--- src/rtl/dbus_region_router_pkg.sv ---
// Shared dbus types and region constants for the data-bus router.
//   dbus_req_t    : core -> downstream request (valid, addr, size, strobe, data)
//   dbus_resp_t   : downstream -> core response (addr_ok, data_ok, data)
//   router_port_t : symbolic names for the usual downstream port indices
//   REGION_UNCACHED_MASK/MATCH : the uncached window 0xA000_0000..0xBFFF_FFFF
package dbus_region_router_pkg;

  typedef struct packed {
    logic        valid;
    logic [31:0] addr;
    logic [2:0]  size;
    logic [3:0]  strobe;
    logic [31:0] data;
  } dbus_req_t;

  typedef struct packed {
    logic        addr_ok;
    logic        data_ok;
    logic [31:0] data;
  } dbus_resp_t;

  typedef enum logic [2:0] {
    PORT_DCACHE   = 3'd0,
    PORT_UNCACHED = 3'd1,
    PORT_MMIO     = 3'd2
  } router_port_t;

  localparam logic [31:0] REGION_UNCACHED_MASK  = 32'hE000_0000;
  localparam logic [31:0] REGION_UNCACHED_MATCH = 32'hA000_0000;

  function automatic logic region_hit(input logic [31:0] addr,
                                      input logic [31:0] mask,
                                      input logic [31:0] match);
    return (addr & mask) == match;
  endfunction

endpackage

--- src/rtl/dbus_region_decode.sv ---
// Combinational address-region decoder: lowest-index port whose mask/match
// hits wins; the default port never matches by region and is the fallback.
//   addr : request address
//   sel  : selected port index
module dbus_region_decode
  import dbus_region_router_pkg::*;
#(
  parameter int NUM_PORTS = 2,
  parameter logic [NUM_PORTS-1:0][31:0] PORT_MASK  = {REGION_UNCACHED_MASK, 32'h0},
  parameter logic [NUM_PORTS-1:0][31:0] PORT_MATCH = {REGION_UNCACHED_MATCH, 32'h0},
  parameter int DEFAULT_PORT = 0,
  localparam int PW = (NUM_PORTS > 1) ? $clog2(NUM_PORTS) : 1
) (
  input  logic [31:0]   addr,
  output logic [PW-1:0] sel
);

  // Scan from the top down so the lowest matching index is the last to write.
  always_comb begin
    sel = PW'(DEFAULT_PORT);
    for (int i = NUM_PORTS - 1; i >= 0; i--) begin
      if (i != DEFAULT_PORT && region_hit(addr, PORT_MASK[i], PORT_MATCH[i])) begin
        sel = PW'(i);
      end
    end
  end

endmodule

--- src/rtl/dbus_region_router.sv ---
// Steers one core dbus to NUM_PORTS downstream dbus ports by address region.
// Tracks accepted-but-unanswered requests and only moves ownership to a new
// port once the current owner is drained and not internally blocked.
//   clk, resetn : clock, asynchronous active-low reset
//   dreq/dresp  : core side request / response
//   port_req    : per-port requests (only the selected one is ever non-zero)
//   port_resp   : per-port responses
//   port_block  : per-port busy; the owner may not be left while it is set
//   cur_port    : port owning outstanding traffic
//   err         : sticky protocol error (stray or unmatched data_ok)
module dbus_region_router
  import dbus_region_router_pkg::*;
#(
  parameter int NUM_PORTS       = 2,
  parameter int MAX_OUTSTANDING = 2,
  parameter logic [NUM_PORTS-1:0][31:0] PORT_MASK  = {REGION_UNCACHED_MASK, 32'h0},
  parameter logic [NUM_PORTS-1:0][31:0] PORT_MATCH = {REGION_UNCACHED_MATCH, 32'h0},
  parameter int DEFAULT_PORT = 0,
  localparam int PW = (NUM_PORTS > 1) ? $clog2(NUM_PORTS) : 1,
  localparam int CW = $clog2(MAX_OUTSTANDING + 1)
) (
  input  logic                         clk,
  input  logic                         resetn,
  input  dbus_req_t                    dreq,
  output dbus_resp_t                   dresp,
  output dbus_req_t  [NUM_PORTS-1:0]   port_req,
  input  dbus_resp_t [NUM_PORTS-1:0]   port_resp,
  input  logic       [NUM_PORTS-1:0]   port_block,
  output logic       [PW-1:0]          cur_port,
  output logic                         err
);

  localparam logic [CW-1:0] CNT_MAX = CW'(MAX_OUTSTANDING);

  logic [PW-1:0] sel;
  logic [PW-1:0] rp;
  logic [PW-1:0] cur_port_q;
  logic [CW-1:0] cnt_q;
  logic [CW-1:0] cnt_d;
  logic          err_q;
  logic          idle;
  logic          grant;
  logic          accept;
  logic          ret;
  logic          stray;

  dbus_region_decode #(
    .NUM_PORTS    (NUM_PORTS),
    .PORT_MASK    (PORT_MASK),
    .PORT_MATCH   (PORT_MATCH),
    .DEFAULT_PORT (DEFAULT_PORT)
  ) u_decode (
    .addr (dreq.addr),
    .sel  (sel)
  );

  assign idle = (cnt_q == '0);
  // While idle the response can only belong to a same-cycle pair on sel.
  assign rp   = idle ? sel : cur_port_q;

  // Outputs are forced quiet while reset is asserted so nothing leaks
  // downstream from a request the core holds through reset.
  always_comb begin
    grant = 1'b0;
    if (resetn && dreq.valid) begin
      if (idle) begin
        grant = !(port_block[cur_port_q] && (sel != cur_port_q));
      end else begin
        grant = (sel == cur_port_q) && (cnt_q < CNT_MAX);
      end
    end
  end

  always_comb begin
    for (int i = 0; i < NUM_PORTS; i++) begin
      port_req[i] = '0;
      if (resetn && (PW'(i) == sel)) begin
        port_req[i]       = dreq;
        port_req[i].valid = grant;
      end
    end
  end

  always_comb begin
    dresp = '0;
    if (resetn) begin
      dresp.addr_ok = grant && port_resp[sel].addr_ok;
      dresp.data_ok = port_resp[rp].data_ok;
      dresp.data    = port_resp[rp].data;
    end
  end

  assign accept = dreq.valid && dresp.addr_ok;
  assign ret    = port_resp[rp].data_ok && (!idle || accept);

  always_comb begin
    stray = port_resp[rp].data_ok && idle && !accept;
    for (int i = 0; i < NUM_PORTS; i++) begin
      if ((PW'(i) != rp) && port_resp[i].data_ok) begin
        stray = 1'b1;
      end
    end
  end

  // A return while full only frees the slot for the following cycle:
  // grant looks at cnt_q, never at cnt_d.
  always_comb begin
    cnt_d = cnt_q;
    if (accept && !ret) begin
      cnt_d = cnt_q + CW'(1);
    end else if (!accept && ret) begin
      cnt_d = cnt_q - CW'(1);
    end
  end

  always_ff @(posedge clk or negedge resetn) begin
    if (!resetn) begin
      cur_port_q <= PW'(DEFAULT_PORT);
      cnt_q      <= '0;
      err_q      <= 1'b0;
    end else begin
      cnt_q <= cnt_d;
      if (accept) begin
        cur_port_q <= sel;
      end
      if (stray) begin
        err_q <= 1'b1;
      end
    end
  end

  assign cur_port = cur_port_q;
  assign err      = err_q;

endmodule
--- config.mk ---
export PLATFORM = asap7
export DESIGN_NAME = dbus_region_router
export DESIGN_NICKNAME = d
export VERILOG_FILES = /design/src/rtl/dbus_region_router_pkg.sv /design/src/rtl/dbus_region_decode.sv /design/src/rtl/dbus_region_router.sv
export SDC_FILE = /design/constraint.sdc
export NUM_CORES = 1
export LEC_CHECK = 0
export BUFFER_PORTS_ARGS = -buffer_cell BUFx3_ASAP7_75t_R
export CAP_MARGIN = 20
export CORE_MARGIN = 1
export CORE_UTILIZATION = 37
export CORNER = TC
export CTS_CLUSTER_DIAMETER = 5
export CTS_CLUSTER_SIZE = 25
export DETAILED_ROUTE_END_ITERATION = 7
export GPL_TIMING_DRIVEN = 0
export PLACE_DENSITY_LB_ADDON = 0.12
export SYNTH_ARGS = -nofsm -noshare
export SYNTH_HDL_FRONTEND = slang
export SYNTH_SLANG_ARGS = --single-unit
--- constraint.sdc ---
# times in ps, capacitances in fF
create_clock -name clk -period 440 [get_ports clk]
set_input_delay 0 -clock clk [delete_from_list [all_inputs] [get_ports clk]]
set_output_delay 0 -clock clk [all_outputs]
set_load 2 [all_outputs]
--- asap7_excerpts/config.mk ---
# From asap7/config.mk (excerpt)
# A value set with ?= is a default, which the design's own settings replace.
export DONT_USE_CELLS          = *x1p*_ASAP7* *xp*_ASAP7*
export DONT_USE_CELLS          += SDF* ICG*
export IO_PLACER_H             ?= M4
export IO_PLACER_V             ?= M5
export PLACE_DENSITY ?= 0.60
export MIN_ROUTING_LAYER       ?= M2
export MIN_CLK_ROUTING_LAYER   ?= M4
export MAX_ROUTING_LAYER       ?= M7
--- asap7_excerpts/tech.lef ---
# From asap7/lef/asap7_tech_1x_201209.lef (excerpt)
LAYER M2
  TYPE ROUTING ;
  DIRECTION HORIZONTAL ;
  WIDTH 0.018 ;
  PITCH 0.045 0.036 ;
END M2
LAYER M3
  TYPE ROUTING ;
  DIRECTION VERTICAL ;
  PITCH 0.036 ;
  WIDTH 0.018 ;
END M3
LAYER M4
  TYPE ROUTING ;
  DIRECTION HORIZONTAL ;
  PITCH 0.048 ;
  WIDTH 0.024 ;
END M4
LAYER M5
  TYPE ROUTING ;
  DIRECTION VERTICAL ;
  PITCH 0.048 ;
  WIDTH 0.024 ;
END M5
LAYER M6
  TYPE ROUTING ;
  DIRECTION HORIZONTAL ;
  PITCH 0.064 ;
  WIDTH 0.032 ;
END M6
LAYER M7
  TYPE ROUTING ;
  DIRECTION VERTICAL ;
  PITCH 0.064 ;
  WIDTH 0.032 ;
  TYPE ROUTING ;
  DIRECTION VERTICAL ;
END M7
# From asap7/lef/asap7sc7p5t_28_R_1x_220121a.lef (excerpt)
SITE asap7sc7p5t
  CLASS CORE ;
  SIZE 0.054 BY 0.270 ;
END asap7sc7p5t
--- asap7_excerpts/setRC.tcl ---
# From asap7/setRC.tcl (excerpt)
# kohm/um and fF/um, for estimates until the routed wires are extracted.
set_layer_rc -layer M2 -resistance 4.62311E-02 -capacitance 1.84542E-01
set_layer_rc -layer M3 -resistance 3.63251E-02 -capacitance 1.53955E-01
set_layer_rc -layer M4 -resistance 2.03083E-02 -capacitance 1.89434E-01
set_layer_rc -layer M5 -resistance 1.93005E-02 -capacitance 1.71593E-01
set_layer_rc -layer M6 -resistance 1.18619E-02 -capacitance 1.76146E-01
set_layer_rc -layer M7 -resistance 1.25311E-02 -capacitance 1.47030E-01
set_wire_rc -signal -resistance 3.23151E-02 -capacitance 1.73323E-01
set_wire_rc -clock -resistance 5.13971E-02 -capacitance 1.44549E-01
--- asap7_excerpts/cells.lib ---
/* Excerpt of the cell library that the flow read, with its values unchanged. Cells: for some kinds
   of gate, the type with the most total area after synthesis of run 1. It also covers part of the
   worst setup path after synthesis of run 1. Delay tables are given for some arcs of that path, cut
   to the rows and columns near its slews and loads. Of an arc's conditions, only those that set its
   delay on the path are kept. Further tables are examples, with their first few index points only.
   Units and nominal conditions, the same in each file, are given once. Everything else is left out.
   */
/* asap7/lib/NLDM/asap7sc7p5t_AO_RVT_TT_nldm_211120.lib.gz */
library (asap7sc7p5t_AO_RVT_TT_nldm_211120) {
  delay_model : table_lookup;
  capacitive_load_unit (1,ff);
  leakage_power_unit : "1pW";
  time_unit : "1ps";
  voltage_unit : "1V";
  nom_temperature : 25;
  nom_voltage : 0.7;
  operating_conditions (PVT_0P7V_25C) {
    process : 1;
    temperature : 25;
    voltage : 0.7;
  }
  lu_table_template (delay_template_7x7_x1) {
    variable_1 : input_net_transition;
    variable_2 : total_output_net_capacitance;
  }
  power_lut_template (power_template_7x7_x1) {
    variable_1 : input_transition_time;
    variable_2 : total_output_net_capacitance;
  }
  cell (AO21x1_ASAP7_75t_R) {
    area : 0.08748;
    leakage_power () {
      value : 121.333;
    }
    pin (Y) {
      direction : output;
      function : "(A1 * A2) + (B)";
      internal_power () {
        related_pin : "B";
        when : "(!A1 * !A2)";
        rise_power (power_template_7x7_x1) {
          index_1 ("5, 10");
          index_2 ("0.72, 1.44");
          values ( \
            "0.101072, 0.105126", \
            "0.096912, 0.100737" \
          );
        }
      }
    }
    pin (A1) {
      direction : input;
      capacitance : 0.556025;
    }
    pin (A2) {
      direction : input;
      capacitance : 0.57002;
    }
    pin (B) {
      direction : input;
      capacitance : 0.570737;
    }
  }
  cell (AOI211x1_ASAP7_75t_R) {
    area : 0.17496;
    pin (Y) {
      direction : output;
      function : "(!A1 * !B * !C) + (!A2 * !B * !C)";
      timing () {
        related_pin : "A1";
        timing_sense : negative_unate;
        timing_type : combinational;
        cell_rise (delay_template_7x7_x1) {
          index_1 ("10, 20");
          index_2 ("2.88, 5.76");
          values ( \
            "27.1566, 43.804", \
            "29.3844, 46.0404" \
          );
        }
      }
    }
    pin (A1) {
      direction : input;
      capacitance : 0.821352;
    }
    pin (A2) {
      direction : input;
      capacitance : 0.905058;
    }
    pin (B) {
      direction : input;
      capacitance : 0.880672;
    }
    pin (C) {
      direction : input;
      capacitance : 0.96419;
    }
  }
}
/* asap7/lib/NLDM/asap7sc7p5t_INVBUF_RVT_TT_nldm_220122.lib.gz */
library (asap7sc7p5t_INVBUF_RVT_TT_nldm_211120) {
  cell (BUFx2_ASAP7_75t_R) {
    area : 0.0729;
    leakage_power () {
      value : 136.426;
    }
    pin (Y) {
      direction : output;
      function : "A";
    }
    pin (A) {
      direction : input;
      capacitance : 0.534279;
    }
  }
}
/* asap7/lib/NLDM/asap7sc7p5t_OA_RVT_TT_nldm_211120.lib.gz */
library (asap7sc7p5t_OA_RVT_TT_nldm_211120) {
  lu_table_template (delay_template_7x7_x1) {
    variable_1 : input_net_transition;
    variable_2 : total_output_net_capacitance;
  }
  cell (OA21x2_ASAP7_75t_R) {
    area : 0.10206;
    pin (Y) {
      direction : output;
      function : "(A1 * B) + (A2 * B)";
      timing () {
        related_pin : "B";
        timing_sense : positive_unate;
        timing_type : combinational;
        when : "(A1 * !A2)";
        cell_rise (delay_template_7x7_x1) {
          index_1 ("20, 40, 80");
          index_2 ("1.44, 2.88");
          values ( \
            "25.2324, 28.9025", \
            "29.2952, 33.0099", \
            "35.3927, 39.2085" \
          );
        }
      }
    }
    pin (A1) {
      direction : input;
      capacitance : 0.554684;
    }
    pin (A2) {
      direction : input;
      capacitance : 0.584891;
    }
    pin (B) {
      direction : input;
      capacitance : 0.572654;
    }
  }
}
/* asap7/lib/NLDM/asap7sc7p5t_SEQ_RVT_TT_nldm_220123.lib */
library (asap7sc7p5t_SEQ_RVT_TT_nldm_220123) {
  lu_table_template (delay_template_7x7) {
    variable_1 : input_net_transition;
    variable_2 : total_output_net_capacitance;
  }
  cell (DFFASRHQNx1_ASAP7_75t_R) {
    area : 0.37908;
    leakage_power () {
      value : 288.555;
    }
    pin (QN) {
      direction : output;
      function : "IQN";
      timing () {
        related_pin : "CLK";
        timing_sense : non_unate;
        timing_type : rising_edge;
        cell_rise (delay_template_7x7) {
          index_1 ("5, 10");
          index_2 ("2.88, 5.76");
          values ( \
            "65.0016, 79.1087", \
            "66.7304, 80.8384" \
          );
        }
      }
    }
    pin (CLK) {
      direction : input;
      capacitance : 0.462899;
    }
    pin (D) {
      direction : input;
      capacitance : 0.561679;
    }
    pin (RESETN) {
      direction : input;
      capacitance : 0.73979;
    }
    pin (SETN) {
      direction : input;
      capacitance : 1.07945;
    }
    ff (IQN,IQNN) {
      clear : "!SETN";
      clocked_on : "CLK";
      next_state : "!D";
      preset : "!RESETN";
    }
  }
}
/* asap7/lib/NLDM/asap7sc7p5t_SIMPLE_RVT_TT_nldm_211120.lib.gz */
library (asap7sc7p5t_SIMPLE_RVT_TT_nldm_211120) {
  lu_table_template (delay_template_7x7_x1) {
    variable_1 : input_net_transition;
    variable_2 : total_output_net_capacitance;
  }
  power_lut_template (power_template_7x7_x1) {
    variable_1 : input_transition_time;
    variable_2 : total_output_net_capacitance;
  }
  cell (AND3x1_ASAP7_75t_R) {
    area : 0.08748;
    leakage_power () {
      value : 100.76;
    }
    pin (Y) {
      direction : output;
      function : "(A * B * C)";
      internal_power () {
        related_pin : "C";
        rise_power (power_template_7x7_x1) {
          index_1 ("5, 10");
          index_2 ("0.72, 1.44");
          values ( \
            "0.0961498, 0.100344", \
            "0.092988, 0.09699" \
          );
        }
      }
    }
    pin (A) {
      direction : input;
      capacitance : 0.589755;
    }
    pin (B) {
      direction : input;
      capacitance : 0.553015;
    }
    pin (C) {
      direction : input;
      capacitance : 0.55229;
    }
  }
  cell (OR4x1_ASAP7_75t_R) {
    area : 0.10206;
    pin (Y) {
      direction : output;
      function : "(A) + (B) + (C) + (D)";
      timing () {
        related_pin : "D";
        timing_sense : positive_unate;
        timing_type : combinational;
        cell_fall (delay_template_7x7_x1) {
          index_1 ("20, 40");
          index_2 ("0.72, 1.44");
          values ( \
            "39.549, 43.6281", \
            "42.9612, 47.0284" \
          );
        }
      }
    }
    pin (A) {
      direction : input;
      capacitance : 0.596175;
    }
    pin (B) {
      direction : input;
      capacitance : 0.551855;
    }
    pin (C) {
      direction : input;
      capacitance : 0.547777;
    }
    pin (D) {
      direction : input;
      capacitance : 0.567232;
    }
  }
}
Cells and area after synthesis of run 1, for the excerpt's cell types
Cells by type
  AND3x1: number 141, area 12.335 µm²
  AO21x1: number 33, area 2.887 µm²
  BUFx2: number 37, area 2.697 µm²
  DFFASRHQNx1: number 4, area 1.516 µm²
  OA21x2: number 5, area 0.510 µm²
  AOI211x1: number 1, area 0.175 µm²
  OR4x1: number 1, area 0.102 µm²
  other types (21): number 111, area 10.570 µm²
  all cells: number 333, area 30.793 µm²

Worst setup path after synthesis of run 1, arc by arc
No wires, ideal clock.
Launch
  kind: reg2reg
  launch clock arrival: 0.0 ps
Arc by arc
  DFFASRHQNx1: timing arc CLK -> QN, transitions rise -> rise, input transition 0.0 ps, load capacitance 5.28 fF, cell delay 75.1 ps, output arrival 75.1 ps
  NAND2x1: timing arc A -> Y, transitions rise -> fall, input transition 59.3 ps, load capacitance 2.47 fF, cell delay 22.6 ps, output arrival 97.6 ps
  OR4x1: timing arc D -> Y, transitions fall -> fall, input transition 27.5 ps, load capacitance 1.39 fF, cell delay 44.6 ps, output arrival 142.2 ps
  AOI211x1: timing arc A1 -> Y, transitions fall -> rise, input transition 18.8 ps, load capacitance 4.98 fF, cell delay 41.3 ps, output arrival 183.5 ps
  OA21x2: timing arc B -> Y, transitions rise -> rise, input transition 71.9 ps, load capacitance 1.17 fF, cell delay 33.4 ps, output arrival 216.9 ps
  OA21x2: timing arc A2 -> Y, transitions rise -> rise, input transition 12.4 ps, load capacitance 0.57 fF, cell delay 20.5 ps, output arrival 237.4 ps
  AO21x2: timing arc B -> Y, transitions rise -> rise, input transition 8.7 ps, load capacitance 0.56 fF, cell delay 15.0 ps, output arrival 252.4 ps
End of the path
  arrival time: 252.4 ps
  required time: 420.8 ps
  slack: 168.5 ps

==> results.cfg, run 1 <==
[drt]
vias = 4677
wl_per_cell_um = 2.170
viasPerCell = 6.398
drc = 0
firstDrtPassIters = 4
drt-total-wl_mm = 1.586
antenna_left = 0
drt_iter0_markers = 97

[critical_path]
arrival_ps = 329
cp.required_ps = 440
r2r_setup_slack_ps = 148
critical_path.startpoint = cnt_q[1]
crit_path_start_kind = register
crit_type = reg2out
r2r.worst_path.cells = 6
reg2reg_to = cnt_q[1]
path_max_fanout = 10
r2r-start = cnt_q[1]
cp-end-kind = primary output

[cts]
cts.sinks = 4
cts_buffer_depth = 2
cts_tree = built
ctsResizeCount = 0
cts_inserted_buffers = 3
path_clk_slew_ps = 10
insertion_delay_ps = 35
cts_root_buf = BUFx2
htree_levels = 1

[power]
total_leakage_power_nw = 71.29
ir_drop_mv = 1.199
switching_share_pct = 40.30
power_frac_seq_pct = 5.8
intPower_mw = 0.1383
p_clk_share_pct = 4.9
p_switching_mw = 0.09344
combPwrFrac_pct = 89.4
p_per_area_nw_per_um2 = 3768

[floorplan]
initial_core_util_pct = 38.10
die_h_um = 11.12
ioPinCount = 324
rows = 33
core-area_um2 = 80.83
die_area_um2 = 123.7
die_w_um = 11.12

[synthesis]
yosysSeqAreaShare_pct = 4.924
synth_flop_cell = DFFASRHQNx1
syn_area_um2 = 30.79
async_flop_share_pct = 100.0
synth_common_cells = AND3x1 (141), AND2x2 (62), BUFx2 (37)
ys_ff_latch = 4
yosysWarnings = 1
yosysMostFrequentCell = AND3x1
yosysUniqueCellTypes = 28
synth_area_leaders = AND3x1 (40%), AND2x2 (18%), AO21x1 (9.4%)
syn_area_per_cell_um2 = 0.09247
synthCells = 333
synth.largest_area_cell = AND3x1
synth_top_area_share_pct = 40.06

[placement]
placedCellCount = 724
portBuffers = 322
routabilityCongestion = 0.6613
hpwl_mm = 1.404

[layout]
stdcell_count = 731
drive_above_1_share_pct = 69.17
syn_to_final_growth_pct = 99.81
nNetsFinal = 811
multi_input_area_um2 = 24.99
ff_latch_area_um2 = 1.516
fillers = 507
num_antenna_cells = 0

[timing]
slew_headroom_pct = 72.94
post-route-period-util_pct = 74.67
worst_pin_slew_ps = 86.59
rsz0062_at_grt = no
holdWs_ps = 3.497
drv_slew = 0
fin_crit_ps = 328.5
hold_viol = 0
fmax_mhz = 3044
skew_ps = 1.105
setup_tns_ps = 0
setup_viol = 0

[hold_path]
min_path_type = in2reg
worst_hold_path.num_cells = 3
hold_end = cur_port
hold_path.startpoint = port_resp[33]

[grt]
grt_use_total_pct = 14.76
grt_overflow = 0
grt_max_degree = 11
grt_pass1_wl_mm = 2.331
grt_pass1_vias = 4480

[outcome]
status = completed

[job]
drv_cap = 0
[through the flow]
step	util (%)	area (µm²)	setup slack, ps	total power, mW
after floorplan	-	30.92	168.5	0.1366
after global placement	75.49	61.02	151.7	0.2178
after detailed placement	75.49	61.02	147.6	0.2201
after CTS	76.12	61.53	111.2	0.2324
after global routing	76.12	61.53	101.9	0.2403
final	76.12	61.53	111.5	0.2318
[logic make-up after synthesis]
group / synth area share [%]
XOR/XNOR: 0.5208
other: 0.2841
AO/OA/AOI/OAI: 14.63
buffers and inverters: 13.64
flip-flops: 4.924
AND/OR/NAND/NOR: 66.00
[repair_timing]
action                    CTS  global route
hold endpoints to repair    5             0
hold buffers                4             0
setup buffers               0             0
[cells in the final DEF, fill, tap and decap left out, drive strengths merged]
| cell | n |
|---|---|
| OR2 | 5 |
| OR4 | 1 |
| AOI21 | 2 |
| AND4 | 3 |
| TIELO | 1 |
| NOR2 | 3 |
| INV | 8 |
| AND3 | 142 |
| AND2 | 68 |
| NAND2 | 1 |
| OAI21 | 3 |
| OR3 | 1 |
| DFFASRHQN | 4 |
| OA21 | 5 |
| BUF | 375 |
| AO221 | 1 |
| AND5 | 1 |
| AO21 | 35 |
| AOI211 | 1 |
| TIEHI | 4 |
| XOR2 | 1 |
[power by group through the flow]
stage               sequential [mW]  clock (mW)  combinational (mW)
floorplan                    0.0133           0               0.123
global placement             0.0134           0               0.204
detailed placement           0.0135           0               0.207
CTS                          0.0133      0.0115               0.208
global route                 0.0135      0.0120               0.215
finish                       0.0134      0.0113               0.207
[final cells by class]
class	count	share of cell area, %
tie cells	5	0.3555
clock buffers	3	0.3555
flip-flops and latches	4	2.464
plain buffers	46	6.232
multi-input cells	273	40.62
repair buffers	326	46.26
well taps	66	3.128
inverters	8	0.5924
[per-layer routing]
metal / vias up / GRT usage, % / routed length [µm]
M5: 2 / 6.852 / 149
M4: 158 / 13.10 / 371
M3: 512 / 26.53 / 638
M1: 1806 / - / -
M2: 2199 / 26.67 / 426
M7: - / 0 / 0
M6: 0 / 0 / 0
[sequential cells by signal (all words and copies together) (netlist names)]
register	count
cnt_q	2
err	1
cur_port	1
[worst max-delay path, cell delays in order (launching register included)]
cell and delay [ps]:
DFFASRHQNx1 81, NAND2x1 26, OR4x1 47, OA21x2 31
BUFx6f 26, AND2x2 20, AO21x1 23, AND2x4 19
BUFx3 18
[how the worst max path moves through the flow]
stage / to / slack (ps) / depth (start not counted)
after floorplan: cnt_q[1] / 168 / 6
after global placement: cnt_q[1] / 152 / 6
after detailed placement: cnt_q[0] / 148 / 6
after CTS: dresp[7] / 111 / 8
after global routing: dresp[7] / 102 / 8
final: dresp[7] / 111 / 8
(Power assumes the default switching activity.)
==> run 2: changes to the inputs <==
- CORE_UTILIZATION: 37 -> 34
- clock period: 440 -> 320 ps (I/O delays scaled with it)
==> results.cfg, run 2 (synthesis gave the netlist of run 1 again) <==
[placement]
hpwl_mm = 1.393
portBuffers = 322
routabilityCongestion = 0.6433
pre_cts_ws_ps = 27.02

[layout]
num_antenna_cells = 0
final_cell_mix = BUFx3 (327), AND3x1 (141), AND2x2 (62)
syn_to_final_growth_pct = 100.3
largest_reg_flops = 2
regMostFlops = cnt_q
layout_commonest_cell = BUFx3
nNetsFinal = 812
drive_above_1_share_pct = 69.22
fillers = 540
fin_util_pct = 71.11

[floorplan]
die_w_um = 11.52
die_h_um = 11.52
ioPinCount = 324
rows = 34
core-area_um2 = 86.75
die_area_um2 = 132.6
initial_core_util_pct = 35.50

[hold_path]
hold_end = cur_port
hold_path.startpoint = port_resp[67]
worst_hold_path.num_cells = 4
min_path_type = in2reg

[cts]
htree_levels = 1
cts_root_buf = BUFx2
ctsResizeCount = 0
cts_tree = built
cts_buffer_depth = 2
cts.sinks = 4
cts_inserted_buffers = 3
insertion_delay_ps = 34
path_clk_slew_ps = 10

[critical_path]
critPathMaxStageDelay_ps = 61
path_cells = NAND2x1 > OR4x1 > OA21x2 > BUFx6f > AND2x2 > AO21x1 > AND2x4 > BUFx3
r2r_setup_slack_ps = 34
crit_type = reg2out
path_buf_inv = 2
cpLargestDelayFamily = simple AND/OR/NAND/NOR gates
r2r.worst_path.cells = 7
cp-end-kind = primary output
path_max_fanout = 10
r2r-start = cnt_q[1]
reg2reg_to = cnt_q[1]
cp.required_ps = 320
critPathSlowestCell = DFFASRHQNx1
arrival_ps = 303
crit_path_start_kind = register

[timing]
fin_crit_ps = 302.8
slew_headroom_pct = 71.46
drv_slew = 0
post-route-period-util_pct = 94.61
fin_ws_ps = 17.24
setup_tns_ps = 0
hold_viol = 0
holdWs_ps = 0.5790
setup_viol = 0
skew_ps = 1.322
worst_pin_slew_ps = 91.34
fmax_mhz = 3303
rsz0062_at_grt = no

[power]
power_mw = 0.3191
ir_drop_mv = 1.750
p_per_area_nw_per_um2 = 5173
total_leakage_power_nw = 71.60

[drt]
firstDrtPassIters = 4
drt_iter0_markers = 64
wl_per_cell_um = 2.188
drt-total-wl_mm = 1.606
antenna_left = 0
drc = 0
vias = 4698
viasPerCell = 6.401

[grt]
grt.m4_usage_pct = 11.81
grt_pass1_vias = 4501
use_m2_pct = 24.50
m3_usage_pct = 25.28
grt_use_total_pct = 13.80
grt_overflow = 0
top_usage_layer = M3
grt_pass1_wl_mm = 2.382
grt_max_degree = 11

[job]
drv_cap = 0

[outcome]
status = completed
-- run 2: cell types whose count changed in the layout (fill, tap and decap cells not counted) --
cell	delta
BUFx3	+2
BUFx2	-1
-- run 2: worst min-delay path, stage by stage --
cell,delay [ps]
BUFx3,13
AND4x2,17
AOI21x1,9
OAI21x1,7
-- run 2: through the flow --
| step | std cells | area (µm²) |
|---|---|---|
| after global routing | 734 | 61.69 |
| after global placement | 726 | 61.08 |
| after CTS | 734 | 61.69 |
| after floorplan | 336 | 30.92 |
| final | 734 | 61.69 |
| after detailed placement | 726 | 61.08 |
-- run 2: metal layers --
layer	wire length (µm)	part of all wire (%)	vias to the layer above
M1	-	-	1808
M2	445	28	2240
M3	660	41	482
M4	348	22	166
M5	151	9.4	2
M6	0	0	0
M7	0	0	-
-- run 2: power breakdown --
group | switching (mW) | leakage, nW | total [mW] | internal [mW]
registers | 0.00163 | 0.676 | 0.0172 | 0.0156
logic | 0.121 | 70.7 | 0.287 | 0.166
clock network | 0.00575 | 0.205 | 0.0152 | 0.00941
-- run 2: final cells by class --
cell class              instances  area (µm²)  area share, %
plain buffers                  46       3.835          6.216
clock buffers                   3      0.2187         0.3545
inverters                       8      0.3645         0.5909
multi-input cells             273       24.99          40.51
flip-flops and latches          4       1.516          2.458
well taps                      68       1.983          3.214
tie cells                       5      0.2187         0.3545
repair buffers                327       28.56          46.30
-- run 2: worst max-delay path by stage --
stage              from       end  slack (ps)  cells past startpoint
4_1_cts        cnt_q[0]  dresp[8]          18                      8
3_5_place_dp   cnt_q[1]  cnt_q[1]          27                      6
2_1_floorplan  cnt_q[1]  cnt_q[1]          48                      6
3_3_place_gp   cnt_q[1]  cnt_q[1]          30                      6
5_1_grt        cnt_q[1]  dresp[8]          10                      8
6_report       cnt_q[0]  dresp[8]          17                      8
-- run 2: what timing repair did --
action / 4_1_cts / 5_1_grt
endpoints found under the hold margin: 4 / 0
setup buffers: 2 / 0
hold buffers: 3 / 0
setup endpoints to repair: 29 / 0
==> run 3: changes to the inputs <==
- BUFFER_PORTS_ARGS: -buffer_cell BUFx3_ASAP7_75t_R -> -buffer_cell BUFx2_ASAP7_75t_R
==> results.cfg, run 3 (synthesis gave the netlist of run 1 again) <==
[layout]
layout_commonest_cell = BUFx2
regMostFlops = cnt_q
fillers = 528
syn_to_final_growth_pct = 85.08
stdcell_count = 734
largest_reg_flops = 2
final_cell_mix = BUFx2 (365), AND3x1 (141), AND2x2 (62)
multi_input_area_um2 = 24.99
num_antenna_cells = 0
ff_latch_area_um2 = 1.516
drive_above_1_share_pct = 69.22
nNetsFinal = 812

[cts]
insertion_delay_ps = 35
cts_buffer_depth = 2
path_clk_slew_ps = 10
cts_tree = built
ctsResizeCount = 0
cts_root_buf = BUFx2
cts_inserted_buffers = 3
cts.sinks = 4
htree_levels = 1

[timing]
holdWs_ps = 2.337
setup_viol = 0
fin_crit_ps = 306.5
drv_slew = 0
setup_tns_ps = 0
hold_viol = 0
worst_pin_slew_ps = 89.39
fmax_mhz = 3263
slew_headroom_pct = 72.07
post-route-period-util_pct = 95.77
rsz0062_at_grt = no
skew_ps = 1.075

[power]
switching_share_pct = 43.07
p_per_area_nw_per_um2 = 5153
ir_drop_mv = 1.658
p_clk_share_pct = 5.3
intPower_mw = 0.1671
power_mw = 0.2937
power_frac_seq_pct = 5.9
p_switching_mw = 0.1265
combPwrFrac_pct = 88.8
total_leakage_power_nw = 57.52

[floorplan]
ioPinCount = 324
die_w_um = 11.52
die_h_um = 11.52
rows = 34
die_area_um2 = 132.6
core-area_um2 = 86.75
initial_core_util_pct = 35.50

[placement]
placedCellCount = 726
portBuffers = 322
routabilityCongestion = 0.6385
hpwl_mm = 1.340

[job]
drv_cap = 0

[critical_path]
critical_path.startpoint = cnt_q[0]
crit_path_start_kind = register
crit_type = reg2out
cp.depth = 8
path_max_fanout = 10
critPathMaxStageDelay_ps = 62
path_buf_inv = 2
r2r-start = cnt_q[1]
cp-end-kind = primary output
r2r.worst_path.cells = 7
critPathSlowestCell = DFFASRHQNx1
path_cells = NAND2x1 > OR4x1 > OA21x2 > BUFx6f > AND2x2 > AO21x1 > AND2x4 > BUFx2
arrival_ps = 306
reg2reg_to = cnt_q[1]
cp-endpoint = dresp[7]
r2r_setup_slack_ps = 35
cpLargestDelayFamily = simple AND/OR/NAND/NOR gates
cp.required_ps = 320

[grt]
grt_use_total_pct = 13.27
grt_max_degree = 11
grt_overflow = 0
grt_pass1_vias = 4467
grt_pass1_wl_mm = 2.302

[drt]
drc = 0
drt-total-wl_mm = 1.544
wl_per_cell_um = 2.104
firstDrtPassIters = 4
vias = 4588
route.m4.wl_um = 322
wl_m3_um = 607
antenna_left = 0
viasPerCell = 6.251
drt_iter0_markers = 68
wl_m2_um = 455

[outcome]
status = completed

[hold_path]
min_path_type = in2reg
## run 3: cell count changes in the layout (fill, tap and decap cells not counted)
cell	previous run	this run
BUFx3	327	5
BUFx2	43	365
## run 3: power groups by stage
stage	combinational, mW	sequential, mW	clock (mW)
6_report	0.261	0.0173	0.0155
5_1_grt	0.272	0.0174	0.0160
4_1_cts	0.261	0.0173	0.0154
3_5_place_dp	0.258	0.0185	0
3_3_place_gp	0.256	0.0185	0
2_1_floorplan	0.170	0.0183	0
## run 3: layout make-up
cell class / instances / area share, %
Tie cell: 5 / 0.3837
Multi-Input combinational cell: 273 / 43.85
Sequential cell: 4 / 2.661
Clock buffer: 3 / 0.3837
Inverter: 8 / 0.6395
Buffer: 46 / 6.728
Timing Repair Buffer: 327 / 41.88
Tap cell: 68 / 3.479
## run 3: through the flow
step	util, %	setup slack (ps)	instance area [µm²]
3_5_place_dp	64.99	28.30	56.38
6_report	65.70	13.52	56.99
2_1_floorplan	-	48.46	30.92
4_1_cts	65.70	16.47	56.99
5_1_grt	65.70	6.724	56.99
3_3_place_gp	64.99	29.54	56.38
## run 3: worst min path at each step
stage                             start        to  depth (start not counted)
after floorplan                  resetn  cnt_q[0]                          0
after global placement           resetn  cur_port                          1
after detailed placement         resetn  cur_port                          1
after CTS                 port_resp[67]  cur_port                          4
after global routing      port_resp[67]  cur_port                          4
final                     port_resp[67]  cur_port                          4
## run 3: worst min-delay path, cell delays in order
cell,delay (ps)
BUFx2,15
AND4x2,17
AOI21x1,9
OAI21x1,8
## run 3: per-layer routing
| metal | GRT usage, % | part of all wire (%) |
|---|---|---|
| M2 | 24.34 | 29 |
| M3 | 23.61 | 39 |
| M4 | 10.73 | 21 |
| M5 | 7.326 | 10 |
| M6 | 0 | 0 |
| M7 | 0 | 0 |
## run 3: repair_timing
| action | 4_1_cts | 5_1_grt |
|---|---|---|
| setup buffers | 2 | 0 |
| setup endpoints to repair | 29 | 0 |
| endpoints found under the hold margin | 4 | 0 |
| hold buffers | 3 | 0 |
